**src/rtl/segment_transition_ctl_if.sv**
```systemverilog
// segment_transition_ctl_if: request, timing, trigger and status bundle for segment_transition_ctl
interface segment_transition_ctl_if #(parameter int SysTimeWidth = 64);
  logic update;
  logic req_segment;
  logic [7:0] transition_mode;
  logic [SysTimeWidth-1:0] transition_value;
  logic [15:0] rep;
  logic [SysTimeWidth-1:0] sys_time;
  logic [3:0] gpio_in;
  logic loop_end;
  logic segment;
  logic switch;
  logic stop;
  logic pending;
  modport master (
    output update, req_segment, transition_mode, transition_value, rep, sys_time, gpio_in, loop_end,
    input segment, switch, stop, pending
  );
  modport slave (
    input update, req_segment, transition_mode, transition_value, rep, sys_time, gpio_in, loop_end,
    output segment, switch, stop, pending
  );
endinterface

```
**src/rtl/segment_transition_ctl.sv**
```systemverilog
// segment_transition_ctl: read-segment switch controller; GPIO trigger mode enabled by AUTD3_TRANSITION_GPIO_EN
module segment_transition_ctl #(parameter int SysTimeWidth = 64) (
  input logic clk,
  input logic rst_n,
  segment_transition_ctl_if.slave bus
);
  typedef enum logic [2:0] {IDLE, WAIT_IDX, WAIT_TIME, WAIT_GPIO, EXT_RUN} state_t;
  localparam logic [7:0] MODE_IDX  = 8'h00;
  localparam logic [7:0] MODE_TIME = 8'h01;
  localparam logic [7:0] MODE_GPIO = 8'h02;
  localparam logic [7:0] MODE_EXT  = 8'hF0;
  state_t state, state_n, wait_state;
  logic segment, segment_n, switch_q, switch_n, stop, stop_n, pending, pending_n;
  logic [15:0] cnt, cnt_n, l_rep, l_rep_n;
  logic inf, inf_n, l_seg, l_seg_n, time_ge, time_ge_n;
  logic [SysTimeWidth-1:0] l_val, l_val_n;
  logic gpio_rise, mode_ok, met, accept;
`ifdef AUTD3_TRANSITION_GPIO_EN
  logic [3:0] s1, s2, s3;
  always_ff @(posedge clk or negedge rst_n)
    if (!rst_n) begin
      s1 <= '0;
      s2 <= '0;
      s3 <= '0;
    end else begin
      s1 <= bus.gpio_in;
      s2 <= s1;
      s3 <= s2;
    end
  assign gpio_rise = s2[l_val[1:0]] & ~s3[l_val[1:0]];
  assign mode_ok = bus.transition_mode inside {MODE_IDX, MODE_TIME, MODE_GPIO, MODE_EXT};
`else
  assign gpio_rise = 1'b0;
  assign mode_ok = bus.transition_mode inside {MODE_IDX, MODE_TIME, MODE_EXT};
`endif
  assign accept = bus.update & mode_ok;
  // EXT_RUN with pending set means the initial switch fires on this edge
  assign met = pending & ((state == WAIT_IDX & bus.loop_end) | (state == WAIT_TIME & time_ge) |
                          (state == WAIT_GPIO & gpio_rise) | state == EXT_RUN) |
               (state == EXT_RUN & ~pending & bus.loop_end);
  assign wait_state = bus.transition_mode == MODE_IDX  ? WAIT_IDX  :
                      bus.transition_mode == MODE_TIME ? WAIT_TIME :
                      bus.transition_mode == MODE_GPIO ? WAIT_GPIO : EXT_RUN;
  always_comb begin
    state_n = state;
    segment_n = segment;
    switch_n = 1'b0;
    stop_n = stop;
    pending_n = pending;
    cnt_n = cnt;
    inf_n = inf;
    l_seg_n = l_seg;
    l_val_n = l_val;
    l_rep_n = l_rep;
    time_ge_n = bus.sys_time >= l_val;
    if (met) begin
      segment_n = ~segment;
      switch_n = 1'b1;
      pending_n = 1'b0;
      cnt_n = l_rep;
      inf_n = &l_rep;
      stop_n = 1'b0;
      state_n = state == EXT_RUN ? EXT_RUN : IDLE;
    end else if (state == IDLE & bus.loop_end & ~stop & ~inf) begin
      stop_n = cnt == 16'd0;
      cnt_n = cnt == 16'd0 ? cnt : cnt - 16'd1;
    end
    // a new request is judged against the segment as it will be after this edge
    if (accept) begin
      l_seg_n = bus.req_segment;
      l_val_n = bus.transition_value;
      l_rep_n = bus.rep;
      time_ge_n = bus.sys_time >= bus.transition_value;
      if (bus.transition_mode != MODE_EXT && bus.req_segment == segment_n) begin
        state_n = IDLE;
        pending_n = 1'b0;
        cnt_n = bus.rep;
        inf_n = &bus.rep;
        stop_n = 1'b0;
      end else begin
        state_n = wait_state;
        pending_n = 1'b1;
        stop_n = bus.transition_mode == MODE_EXT ? 1'b0 : stop_n;
      end
    end
  end
  always_ff @(posedge clk or negedge rst_n)
    if (!rst_n) begin
      state <= IDLE;
      segment <= 1'b0;
      switch_q <= 1'b0;
      stop <= 1'b0;
      pending <= 1'b0;
      cnt <= 16'hFFFF;
      inf <= 1'b1;
      l_seg <= 1'b0;
      l_val <= '0;
      l_rep <= 16'hFFFF;
      time_ge <= 1'b0;
    end else begin
      state <= state_n;
      segment <= segment_n;
      switch_q <= switch_n;
      stop <= stop_n;
      pending <= pending_n;
      cnt <= cnt_n;
      inf <= inf_n;
      l_seg <= l_seg_n;
      l_val <= l_val_n;
      l_rep <= l_rep_n;
      time_ge <= time_ge_n;
    end
  assign bus.segment = segment;
  assign bus.switch = switch_q;
  assign bus.stop = stop;
  assign bus.pending = pending;
endmodule

```
**src/flat_wrapper.sv**
```systemverilog
// flat-port wrapper written by rule: the top's interface ports become plain ports
module segment_transition_ctl_flat 
#(parameter int SysTimeWidth = 64)
  (clk, rst_n, bus_update, bus_req_segment, bus_transition_mode, bus_transition_value, bus_rep, bus_sys_time, bus_gpio_in, bus_loop_end, bus_segment, bus_switch, bus_stop, bus_pending);
  segment_transition_ctl_if #(.SysTimeWidth(SysTimeWidth)) bus_i ();
  input logic clk;
  input logic rst_n;
  input wire logic [$bits(bus_i.update)-1:0] bus_update;
  input wire logic [$bits(bus_i.req_segment)-1:0] bus_req_segment;
  input wire logic [$bits(bus_i.transition_mode)-1:0] bus_transition_mode;
  input wire logic [$bits(bus_i.transition_value)-1:0] bus_transition_value;
  input wire logic [$bits(bus_i.rep)-1:0] bus_rep;
  input wire logic [$bits(bus_i.sys_time)-1:0] bus_sys_time;
  input wire logic [$bits(bus_i.gpio_in)-1:0] bus_gpio_in;
  input wire logic [$bits(bus_i.loop_end)-1:0] bus_loop_end;
  output wire logic [$bits(bus_i.segment)-1:0] bus_segment;
  output wire logic [$bits(bus_i.switch)-1:0] bus_switch;
  output wire logic [$bits(bus_i.stop)-1:0] bus_stop;
  output wire logic [$bits(bus_i.pending)-1:0] bus_pending;
  assign bus_i.update = bus_update;
  assign bus_i.req_segment = bus_req_segment;
  assign bus_i.transition_mode = bus_transition_mode;
  assign bus_i.transition_value = bus_transition_value;
  assign bus_i.rep = bus_rep;
  assign bus_i.sys_time = bus_sys_time;
  assign bus_i.gpio_in = bus_gpio_in;
  assign bus_i.loop_end = bus_loop_end;
  assign bus_segment = bus_i.segment;
  assign bus_switch = bus_i.switch;
  assign bus_stop = bus_i.stop;
  assign bus_pending = bus_i.pending;
  segment_transition_ctl #(.SysTimeWidth(SysTimeWidth)) u_core (.clk(clk), .rst_n(rst_n), .bus(bus_i));
endmodule
```
**config.mk**
```make
export PLATFORM = ihp-sg13g2
export DESIGN_NAME = segment_transition_ctl_flat
export DESIGN_NICKNAME = d
export VERILOG_FILES = /design/src/rtl/segment_transition_ctl_if.sv /design/src/rtl/segment_transition_ctl.sv /design/src/flat_wrapper.sv
export SDC_FILE = /design/constraint.sdc
export NUM_CORES = 1
export LEC_CHECK = 0
export BUFFER_PORTS_ARGS = -buffer_cell sg13g2_buf_1
export CORE_MARGIN = 20
export CORE_UTILIZATION = 45
export CTS_BUF_LIST = sg13g2_buf_8
export DETAILED_ROUTE_END_ITERATION = 12
export PLACE_DENSITY = 0.68
export SYNTH_ARGS = -nofsm -noshare
export SYNTH_HDL_FRONTEND = slang
export SYNTH_SLANG_ARGS = --single-unit
```
**constraint.sdc**
```tcl
create_clock -name clk -period 3.8 [get_ports clk]
set_input_delay 0.57 -clock clk [delete_from_list [all_inputs] [get_ports clk]]
set_output_delay 0.57 -clock clk [all_outputs]
set_load 0.05 [all_outputs]
```
**Word-level counts from Yosys, hierarchy flattened**

Index checks and enable logic that the tools add are counted.

- Logic and storage cells: 71
- Register bits: 105

- Reduce and logical (&&, ||, !) cells: 8
- Order comparisons: 2
- Multiplexer cells: 26
- Bitwise gates (word level): 16
- $add $sub $neg: 1
- Eq/ne operators: 8

Operator list:

| cell | number |
|---|---|
| $ge A64 B64 Y1 | 2 |
| $mux W16 | 5 |
| $reduce_and A16 Y1 | 2 |
| $mux W3 | 7 |
| $logic_not A16 Y1 | 1 |
| $sub A16 B1 Y16 const B | 1 |
| $mux W1 | 14 |
| $and A1 B1 Y1 | 9 |
| $eq A8 B1 Y1 const B | 1 |
| $eq A8 B2 Y1 const B | 1 |
| $eq A8 B8 Y1 const B | 1 |
| $logic_not A8 Y1 | 1 |
| $ne A8 B8 Y1 const B | 1 |
| $not A1 Y1 | 4 |
| $eq A3 B1 Y1 const B | 1 |
| $eq A3 B2 Y1 const B | 1 |
| $eq A3 B3 Y1 const B | 1 |
| $logic_not A3 Y1 | 1 |
| $or A1 B1 Y1 | 3 |
| $reduce_bool A3 Y1 | 1 |
| $reduce_bool A2 Y1 | 1 |
| $eq A1 B1 Y1 | 1 |
| $logic_and A1 B1 Y1 | 1 |

**Longest topological paths before layout**

Gate-level depths: netlist of the first run.

- Depth after elaboration: 11
- Gate-level depth with buffers: 10
- Gate-level depth less buffers: 9

**Least setup slack after synthesis of the first run**

OpenSTA, ideal clock, no wires.

- Path type: input to register
- From: input port bus_sys_time[31]
- To: register u_core.time_ge
- Cell stages on the path: 10
- Slack: 2.089 ns
- Library setup time: 0.130 ns
- Arrival: 1.581 ns
- Path buffers: 1
- Cells stage by stage: buf_2 -> xor2_1 -> nor3_1 -> nand4_1 -> nor3_1 -> a21oi_1 -> nor4_1 -> o21ai_1 -> or2_1 -> a22oi_1

- Word-level cells in the longest chain between the ends: 2
- Elaborated cells between the ends (all ways): 3
- Those cells by class: 2 x order compare; 1 x mux

Ends and longest elaborated chain:

| element | RTL line | text |
|---|---|---|
| from (decl) | flat_wrapper.sv:13 | `input wire logic [$bits(bus_i.sys_time)-1:0] bus_sys_time;` |
| $ge A64 B64 Y1, on equally long branches | segment_transition_ctl.sv:55, segment_transition_ctl.sv:73 |  |
| $mux W1 (*) | segment_transition_ctl.sv:69 | `if (accept) begin` |
| named net u_core.time_ge_n | segment_transition_ctl.sv:15 | `logic inf, inf_n, l_seg, l_seg_n, time_ge, time_ge_n;` |
| to (signal assigned) | segment_transition_ctl.sv:111 | `time_ge <= time_ge_n;` |
| to (decl) | segment_transition_ctl.sv:15 |  |

Mark *: on every way through the listed nets, which the timed path passes. The rest lies on a longest branch.
A chain may end at the register's enable or synchronous reset.

**Worst setup path after layout of the first run**

- From: input port bus_transition_mode[2]
- To: register u_core.l_val[23]

- Word-level cells in the longest chain between the ends: 3
- Elaborated cells between the ends (all ways): 5
- Those cells by class: 2 x eq/ne; 1 x bitwise; 2 x reduce/logical

Ends and longest elaborated chain:

| element | RTL line | text |
|---|---|---|
| from (decl) | flat_wrapper.sv:10 | `input wire logic [$bits(bus_i.transition_mode)-1:0] bus_transition_mode;` |
| $eq A8 B1 Y1 (tied with other cells) | segment_transition_ctl.sv:34 | `assign mode_ok = bus.transition_mode inside {MODE_IDX, MODE_TIME, MODE_EXT};` |
| $reduce_bool A3 Y1 (*) | segment_transition_ctl.sv:34 |  |
| $and A1 B1 Y1 (*) | segment_transition_ctl.sv:36 | `assign accept = bus.update & mode_ok;` |
| to (signal assigned) | segment_transition_ctl.sv:109 | `l_val <= l_val_n;` |
| to (decl) | segment_transition_ctl.sv:16 | `logic [SysTimeWidth-1:0] l_val, l_val_n;` |

Mark *: on every way between the ends. The rest lies on a longest branch, timed or not.

==> run summary, run 1 <==
Leak pwr = 0.908 uW
Setup TNS = 0 ns
First-pass GRT wire length = 44800 um
CP peak stage delay = 0.29 ns
I/O pin count = 165
Clk buf depth = 2
Warnings from Yosys = 1
Final HPWL DP = 23800 um
Worst-path cell chain = buf_1, nor2_1, nand3_1, nor4_2, o21ai_1, buf_1, buf_1, buf_1, buf_1, mux2_1
Status = complete, but fails checks
Avg Vias per Cell = 6.23
# setup viols final = 0
Setup Skew = 0.00623 ns
Inst Count DP = 1095
Post-synthesis sequential area ratio = 39.1%
Crit path max fanout = 8
Number of global-route vias before repair = 7206
Non-filler instance count after layout = 1119
Pins over their fanout limit = 1
Gr ovfl total = 0
CTS buffer count = 17
Htree depth = 4
Starting Density = 46.3%
Tap cells = 0
Peak VDD IR = 0.00287 V
Cell count after synthesis = 915
Average routed wire per standard cell = 25.5 um
# hold bufs at CTS = 0
DIE WIDTH = 211 um
Post-Syn Area = 13200 um^2
Fraction of layout cells with a size suffix above 1 = 2.14%
R2r setup slk = 2.06 ns
Design Area, Final = 14900 um^2
Tmin final = 2.20 ns
Pwr dens = 191 nW/um^2
Clk sink count = 105
Unrepaired setup endpoints after global routing = no
Root buf cell = buf_8
Post-route ant nets = 0
Max stage delay cell, worst path = o21ai_1
HP Class = register to register
Diode count = 0
WP data arrival = 2.32 ns
PortBufs = 160
Layout net count = 1275
Slew Viols, Final = 0
Tcrit/Tclk final = 57.8%
All-Layer GR Usage = 8.54%
Critical setup path kind = primary input to register
Buffers & Inverters on Critical Path = 5
Worst path required time = 3.92 ns
DR pass1 iterations = 4
Endpoints failing hold = 0
Chip height = 211 um
Avg Inst Size Synth = 14.4 um^2
Die ar. = 44500 um^2
Routability cong. = 0.548
Largest net degree at the start of global routing = 17
CTS resizes = 0
Detailed Route WL = 28600 um
Clk slew on worst S/H paths = 0.03 ns
Core footprint = 28400 um^2
Via count = 6966
Placed Area = 14400 um^2
Postcts setup bufs = 0
Max Clk Rate = 455 MHz
CP most frequent cell = buf_1
Syn nets = 1076
CP Launch Type = primary input
Count of cell types in the netlist = 32
Crit path max-delay family = buffers and inverters
Clock Latency Late Sink = 0.24 ns
Violations in the final reports = fanout limit
Max-cap violations = 0
Core Util, Final = 52.3%
DRC viols = 0
#FFs+latches synth = 105
CP endpoint kind = register
Fillers = 1679
Slew HR = 86.2%
TritonCTS clock tree = done
Actual slew at the worst max-slew pin = 0.346 ns
Area grow syn2layout = 12.8%
Initial antenna violation count = 0
Iteration-0 DRC Markers = 322
Row count = 44
==> cell usage after synthesis <==
cell type  instances  area (um^2)
a21o_1            11          140
a21oi_1           56          508
a221oi_1          29          421
a22oi_1           13          141
and2_1             6         54.4
and2_2             1         10.9
and3_1             5         63.5
and4_1             4         58.1
buf_1             14          102
buf_2             12          109
buf_8              2         47.2
dfrbpq_1         105         5140
inv_1             66          359
inv_4              1         10.9
mux2_1            47          853
nand2_1           88          639
nand2_2            1         10.9
nand2b_1          81          735
nand3_1           19          172
nand3b_1           6         76.2
nand4_1           32          348
nor2_1            47          341
nor2b_1           51          463
nor3_1            30          272
nor3_2             2         32.7
nor4_1            20          218
nor4_2             2         43.5
o21ai_1          104          943
or2_1              4         36.3
or4_1              2         29.0
xnor2_1           13          189
xor2_1            41          595
==> registers in the layout, summed over array words and instances, names as in the netlist <==
signal and cells:
u_core.bus.stop 1, u_core.state 3, u_core.l_val 64, u_core.bus.segment 1
u_core.time_ge 1, u_core.l_rep 16, u_core.inf 1, u_core.cnt 16
u_core.bus.switch 1, u_core.bus.pending 1
==> routing by layer <==
metal   up-vias  global-route usage (%)  wire (um)
Metal5        -                       0          0
Metal4        0                       0        532
Metal3      114                    14.0      13100
Metal2     3166                    20.9      15000
Metal1     3686                       -          -
==> placed cells by master (no fill, tap or decap), types with 4 or more instances in the layout <==
| cell type | n |
|---|---|
| a21o_1 | 11 |
| a21oi_1 | 56 |
| a221oi_1 | 29 |
| a22oi_1 | 13 |
| and2_1 | 6 |
| and3_1 | 5 |
| and4_1 | 4 |
| buf_1 | 208 |
| buf_8 | 17 |
| dfrbpq_1 | 105 |
| inv_1 | 73 |
| mux2_1 | 47 |
| nand2_1 | 88 |
| nand2b_1 | 81 |
| nand3_1 | 19 |
| nand3b_1 | 6 |
| nand4_1 | 32 |
| nor2_1 | 47 |
| nor2b_1 | 51 |
| nor3_1 | 30 |
| nor4_1 | 20 |
| o21ai_1 | 104 |
| or2_1 | 4 |
| xnor2_1 | 13 |
| xor2_1 | 41 |
==> worst register-to-register path, stage delays in order, from the launching register on <==
cell,delay [ns]
dfrbpq_1,0.19
inv_1,0.10
nand4_1,0.12
o21ai_1,0.06
nor2_1,0.05
a21oi_1,0.19
xor2_1,0.16
nor2_1,0.29
buf_1,0.24
a221oi_1,0.11
a21oi_1,0.09
==> path summary, 6_finish.rpt <==
path	startpoint	endpoint	cells past startpoint
setup / recovery	bus_transition_mode[2]	u_core.l_val[23]$_DFFE_PN0P_	10
hold / removal	u_core.l_val[49]$_DFFE_PN0P_	u_core.l_val[49]$_DFFE_PN0P_	2
setup reg to reg	u_core.state[2]$_DFFE_PN0P_	u_core.cnt[3]$_DFF_PN1_	10
hold reg to reg	u_core.l_val[49]$_DFFE_PN0P_	u_core.l_val[49]$_DFFE_PN0P_	2
max in group asynchronous	rst_n	u_core.cnt[2]$_DFF_PN1_	5
min in group asynchronous	rst_n	u_core.l_val[30]$_DFFE_PN0P_	1
==> final cells by class <==
type / instances / area, um^2 / share of cell area [%]
multi-input combinational: 715 / 7390 / 49.8
sequential: 105 / 5140 / 34.6
timing repair buffer: 208 / 1510 / 10.2
clock buffer: 17 / 401 / 2.70
inverter: 67 / 370 / 2.49
clock inverter: 7 / 38.1 / 0.256
==> where the power goes <==
group | internal [uW] | switching (uW)
Sequential | 1680 | 71.3
Clock | 332 | 273
Combinational | 217 | 262
==> cells by family (layout without fill, tap and decap cells) <==
logic type             count (synthesis)  in the layout  synth area share (%)
multiplexers                          47             47                  6.48
AO/OA/AOI/OAI                        213            213                  16.4
flip-flops                           105            105                  39.1
AND/OR/NAND/NOR                      401            401                  27.4
XOR/XNOR                              54             54                  5.95
buffers and inverters                 95            299                  4.77
==> per-stage QoR <==
stage / hold slack (ns) / setup slack [ns] / total power (uW)
floorplan: 0.263 / 2.09 / 2070
global placement: 0.271 / 1.40 / 2240
detailed placement: 0.277 / 1.36 / 2240
CTS: 0.285 / 1.62 / 2850
global route: 0.302 / 1.48 / 2960
finish: 0.284 / 1.60 / 2840
Power figures use the tool's default switching activity.
==> run 2: changes to the inputs <==
PLACE_DENSITY = 0.7   (was 0.68)
clock period = 2 ns   (was 3.8 ns; I/O delays follow)
==> run 2 against run 1 <==
  * The run still ends with fanout limit unresolved
  * Wire length rose by 2.1%
  * Sequential cell count stayed put
  * Non-clock buffer count grew 13
  * Critical endpoint is now u_core.time_ge$_DFF_PN0_
  * Largest cell class unchanged
  * Largest power group unchanged
==> run summary, run 2 (synthesis results as in run 1) <==
Non-filler instance count after layout = 1132
Chip height = 211 um
Leak pwr = 0.901 uW
# setup viols final = 0
Inst Count DP = 1108
Core footprint = 28400 um^2
HP Class = primary input to register
Fillers = 1673
Violations in the final reports = fanout limit
TritonCTS clock tree = done
Diode count = 0
Largest net degree at the start of global routing = 17
Htree depth = 4
CP most frequent cell = nor4_1
Routability cong. = 0.553
Hold slack = 0.233 ns
Clock power share = 21.3%
Tcrit/Tclk final = 80.1%
DIE WIDTH = 211 um
R2r setup slk = 0.41 ns
CP Launch Type = primary input
CP peak stage delay = 0.30 ns
Clk sink count = 105
Pins over their fanout limit = 1
Setup TNS = 0 ns
Die ar. = 44500 um^2
DR WL Metal3 = 13300 um
Metal2 wire length = 15100 um
Seq pwr share = 61.6%
Avg Vias per Cell = 6.21
Max Clk Rate = 624 MHz
Starting Density = 46.3%
Max stage delay cell, worst path = nor4_1
Largest register FFs = 64
Gr ovfl total = 0
Clk buf depth = 2
# hold bufs at CTS = 0
Switching pwr = 1160 uW
First-pass GRT wire length = 45800 um
Iteration-0 DRC Markers = 346
Worst path required time = 2.11 ns
Status = complete, but fails checks
Setup Skew = 0.00233 ns
Post-route ant nets = 0
CTS buffer count = 17
Number of global-route vias before repair = 7257
All-Layer GR Usage = 8.76%
Initial antenna violation count = 0
Endpoints failing hold = 0
DR pass1 iterations = 4
Worst-path cell chain = buf_1, inv_1, nor2_1, nor4_1, nand4_1, nor4_1, and3_1, a21o_1, a221oi_1, a22oi_1
Biggest register = u_core.l_val
P_int = 4250 uW
Row count = 44
Layout net count = 1288
Max-cap violations = 0
Unrepaired setup endpoints after global routing = no
Clock Latency Late Sink = 0.23 ns
Detailed Route WL = 29200 um
WP data arrival = 1.71 ns
PortBufs = 160
Postcts setup bufs = 0
CTS resizes = 0
Actual slew at the worst max-slew pin = 0.320 ns
Average routed wire per standard cell = 25.8 um
DRC viols = 0
Slew HR = 87.2%
CP endpoint kind = register
Pwr dens = 361 nW/um^2
Peak VDD IR = 0.00615 V
Most frequent cells in the layout = buf_1, dfrbpq_1, o21ai_1
Slew Viols, Final = 0
Comb pwr share = 17.1%
Fraction of layout cells with a size suffix above 1 = 2.65%
Sequential cell area = 5140 um^2
Via count = 7034
Switch share = 21.5%
Tmin final = 1.60 ns
I/O pin count = 165
Multi-input logic area = 7390 um^2
Final HPWL DP = 24100 um
Clk slew on worst S/H paths = 0.03 ns
Area grow syn2layout = 13.8%
Tap cells = 0
Overall Power = 5410 uW
Most common cell after layout, fill and taps aside = buf_1
Routed wl Metal4 = 750 um
Crit path max fanout = 3
Critical setup path kind = primary input to register
Root buf cell = buf_8
Biggest registers after layout = u_core.l_val (64), u_core.cnt (16), u_core.l_rep (16)
run 2: cell count changes in the layout (fill, tap and decap cells not counted), sizes merged:
cell  delta
buf     +13
run 2: final timing paths:
path / startpoint / to / cells past startpoint
hold reg to reg: u_core.bus.segment$_DFF_PN0_ / u_core.bus.segment$_DFF_PN0_ / 1
min in group asynchronous: rst_n / u_core.l_val[18]$_DFFE_PN0P_ / 1
max in group asynchronous: rst_n / u_core.l_val[40]$_DFFE_PN0P_ / 3
setup reg to reg: u_core.cnt[6]$_DFF_PN1_ / u_core.cnt[13]$_DFF_PN1_ / 9
setup / recovery: bus_sys_time[62] / u_core.time_ge$_DFF_PN0_ / 10
hold / removal: bus_rep[9] / u_core.cnt[9]$_DFF_PN1_ / 2
run 2: worst max-delay path: cells and delay by family:
| kind | cells | cell delay (ns) |
|---|---|---|
| AO/OA/AOI/OAI | 3 | 0.27 |
| buffers and inverters | 2 | 0.14 |
| AND/OR/NAND/NOR | 5 | 0.99 |
run 2: layout make-up:
| cell class | count | share of cell area (%) |
|---|---|---|
| clock buffer | 17 | 2.68 |
| clock inverter | 7 | 0.254 |
| inverter | 67 | 2.47 |
| multi-input combinational | 715 | 49.4 |
| sequential | 105 | 34.3 |
| timing repair buffer | 221 | 10.9 |
run 2: routing by layer:
layer | share of wire (%) | up-vias | global-route usage, %
Metal1 | - | 3723 | -
Metal2 | 52 | 3191 | 21.4
Metal3 | 46 | 120 | 14.4
Metal4 | 2.6 | 0 | 0
Metal5 | 0 | - | 0
run 2: through the flow:
stage / instance area (um^2) / util [%] / setup WS [ns]
finish: 15000 / 52.7 / 0.399
global route: 15000 / 52.7 / 0.243
CTS: 15000 / 52.7 / 0.403
detailed placement: 14500 / 51.2 / 0.198
global placement: 14500 / 51.2 / 0.224
floorplan: 13200 / - / 0.559
run 2: power groups by stage:
| stage | Sequential (uW) | Combinational [uW] | Clock (uW) |
|---|---|---|---|
| CTS | 3330 | 922 | 1190 |
| detailed placement | 3360 | 915 | 0 |
| global route | 3360 | 1030 | 1260 |
| finish | 3330 | 926 | 1150 |
| global placement | 3360 | 899 | 0 |
| floorplan | 3350 | 596 | 0 |
==> run 3: changes to the inputs <==
ABC_AREA = 1   (was default)
PLACE_DENSITY = 0.68   (was 0.7)
clock period = 1.6 ns   (was 2 ns; I/O delays follow)
==> run 3 against run 2 <==
  * The run still ends with fanout limit unresolved
  * Count of clock-buffer cells in the layout is the same
  * Register-to-register slack got worse by 0.35 ns
  * First-iteration DRC count is 0.87% higher
  * Largest cell class unchanged
==> run summary, run 3 <==
Post-synthesis sequential area ratio = 40.0%
Die ar. = 43700 um^2
Row count = 43
Max-cap violations = 0
Warnings from Yosys = 1
Tcrit/Tclk final = 96.5%
HP Class = primary input to register
Root buf cell = buf_8
Most numerous cell in the Yosys netlist = inv_1
DR pass1 iterations = 5
Number of global-route vias before repair = 7403
Slew HR = 89.9%
# setup viols final = 0
Gr ovfl total = 0
Initial antenna violation count = 0
TritonCTS clock tree = done
Hold slack = 0.174 ns
Multi-input logic area = 6320 um^2
Cell count after synthesis = 1060
Pins over their fanout limit = 1
Clk buf depth = 2
Clk sink count = 105
I/O pin count = 165
CP Launch Type = register
Clock Latency Late Sink = 0.23 ns
CTS buffer count = 17
Tap cells = 0
Biggest registers after layout = u_core.l_val (64), u_core.cnt (16), u_core.l_rep (16)
Unrepaired setup endpoints after global routing = yes
Syn nets = 1221
Critical setup path kind = register to register
Htree depth = 4
Crit path max fanout = 5
Placed Area = 14300 um^2
Diode count = 0
Largest net degree at the start of global routing = 17
Post-route ant nets = 0
R2R depth = 11
Area grow syn2layout = 16.6%
Layout net count = 1458
Violations in the final reports = fanout limit
Slew Viols, Final = 0
Commonest cells post-synth = inv_1, nand2_1, o21ai_1
Leak pwr = 0.824 uW
Most frequent cells in the layout = buf_1, inv_1, nand2_1
Actual slew at the worst max-slew pin = 0.254 ns
Avg Inst Size Synth = 12.1 um^2
Cell taking the most area after synthesis = dfrbpq_1
CP endpoint kind = register
Status = complete, but fails checks
Post-Syn Area = 12900 um^2
Setup Skew = 0.00265 ns
Detailed Route WL = 28200 um
Iteration-0 DRC Markers = 349
Pwr dens = 434 nW/um^2
PortBufs = 160
Area share of the largest cell type after synthesis = 40.0%
Design Area, Final = 15000 um^2
WP data arrival = 1.65 ns
Peak VDD IR = 0.0172 V
Fillers = 1665
Endpoints failing hold = 0
Core footprint = 27400 um^2
Biggest register = u_core.l_val
Final HPWL DP = 23500 um
DRC viols = 0
Max Clk Rate = 647 MHz
Tmin final = 1.54 ns
All-Layer GR Usage = 8.54%
Top_reg_cell synth = dfrbpq_1
Largest register FFs = 64
#FFs+latches synth = 105
Hold Path Stages = 2
Count of cell types in the netlist = 33
Avg Vias per Cell = 5.65
Sequential cell area = 5150 um^2
Area contributors post-synth = dfrbpq_1, nand2_1, o21ai_1, inv_1, a22oi_1
Most common cell after layout, fill and taps aside = buf_1
Routability cong. = 0.574
First-pass GRT wire length = 44500 um
# hold bufs at CTS = 0
Starting Density = 46.9%
Average routed wire per standard cell = 21.7 um
Worst path required time = 1.70 ns
DIE WIDTH = 209 um
Core Util, Final = 54.7%
Via count = 7351
Fraction of layout cells with a size suffix above 1 = 4.61%
Chip height = 209 um
Clk slew on worst S/H paths = 0.03 ns
[run 3: cell count changes after synthesis, sizes merged, moves of 8 or more]
| cell | delta |
|---|---|
| nor2 | +55 |
| nor2b | -39 |
| nand3 | +8 |
| nand4 | -16 |
| xor2 | -39 |
| nand2b | -60 |
| inv | +151 |
| a221oi | -23 |
| mux2 | -47 |
| a22oi | +57 |
| o21ai | +28 |
| nand2 | +111 |
[run 3: repair_timing]
item / CTS / global route
gates resized for setup: 0 / 26
hold endpoints to repair: 0 / 0
setup endpoints to repair: 0 / 18
setup buffers: 0 / 13
[run 3: cells by family (layout without fill, tap and decap cells)]
logic type,count (synthesis),count (layout),synth area share [%]
compound gates,263,263,19.9
xor+xnor,8,8,0.904
buf+inv,244,486,11.3
flops,105,105,40.0
simple gates,440,440,27.9
[run 3: per-layer routing]
| layer | up-vias | global-route usage, % | routed length [um] |
|---|---|---|---|
| Metal1 | 4024 | - | - |
| Metal2 | 3197 | 21.4 | 15100 |
| Metal3 | 130 | 13.6 | 12400 |
| Metal4 | 0 | 0 | 719 |
| Metal5 | - | 0 | 0 |
[run 3: worst max-delay path, cell delays in order (launching register included)]
cell and delay (ns):
dfrbpq_2 0.19, nand3_1 0.14, nor3_2 0.14, nand2_2 0.06
nor2_2 0.08, nand3_1 0.18, inv_2 0.07, nand3_1 0.13
and2_2 0.16, a21oi_2 0.07, nand2b_1 0.09, a22oi_1 0.08
[run 3: report_power, final]
part / internal [uW] / switching [uW]
registers: 3960 / 132
logic: 398 / 587
clock network: 788 / 640
[run 3: final timing paths]
path	startpoint	endpoint	slack, ns
worst max-delay path	u_core.cnt[2]$_DFF_PN1_	u_core.cnt[5]$_DFF_PN1_	0.06
worst min-delay path	bus_rep[15]	u_core.cnt[15]$_DFF_PN1_	0.17
worst max register to register	u_core.cnt[2]$_DFF_PN1_	u_core.cnt[5]$_DFF_PN1_	0.06
worst min register to register	u_core.l_val[32]$_DFFE_PN0P_	u_core.l_val[32]$_DFFE_PN0P_	0.29
max in group asynchronous	rst_n	u_core.cnt[12]$_DFF_PN1_	0.79
min in group asynchronous	rst_n	u_core.state[0]$_DFFE_PN0P_	0.36
[run 3: area by class of cell]
| type | instances | share of cell area [%] |
|---|---|---|
| Sequential cell | 105 | 34.4 |
| Inverter | 218 | 8.04 |
| Clock buffer | 17 | 2.68 |
| Multi-Input combinational cell | 711 | 42.1 |
| Clock inverter | 7 | 0.254 |
| Timing Repair Buffer | 244 | 12.5 |
[run 3: stage by stage]
| step | setup slack (ns) | setup TNS [ns] | total power [uW] | cells |
|---|---|---|---|---|
| global placement | 0.0225 | 0 | 5050 | 1265 |
| global route | -0.112 | -1.06 | 6800 | 1302 |
| CTS | 0.0200 | 0 | 6510 | 1290 |
| finish | 0.0553 | 0 | 6500 | 1302 |
| floorplan | 0.174 | 0 | 4710 | 1060 |
| detailed placement | -0.0151 | -0.0374 | 5080 | 1266 |
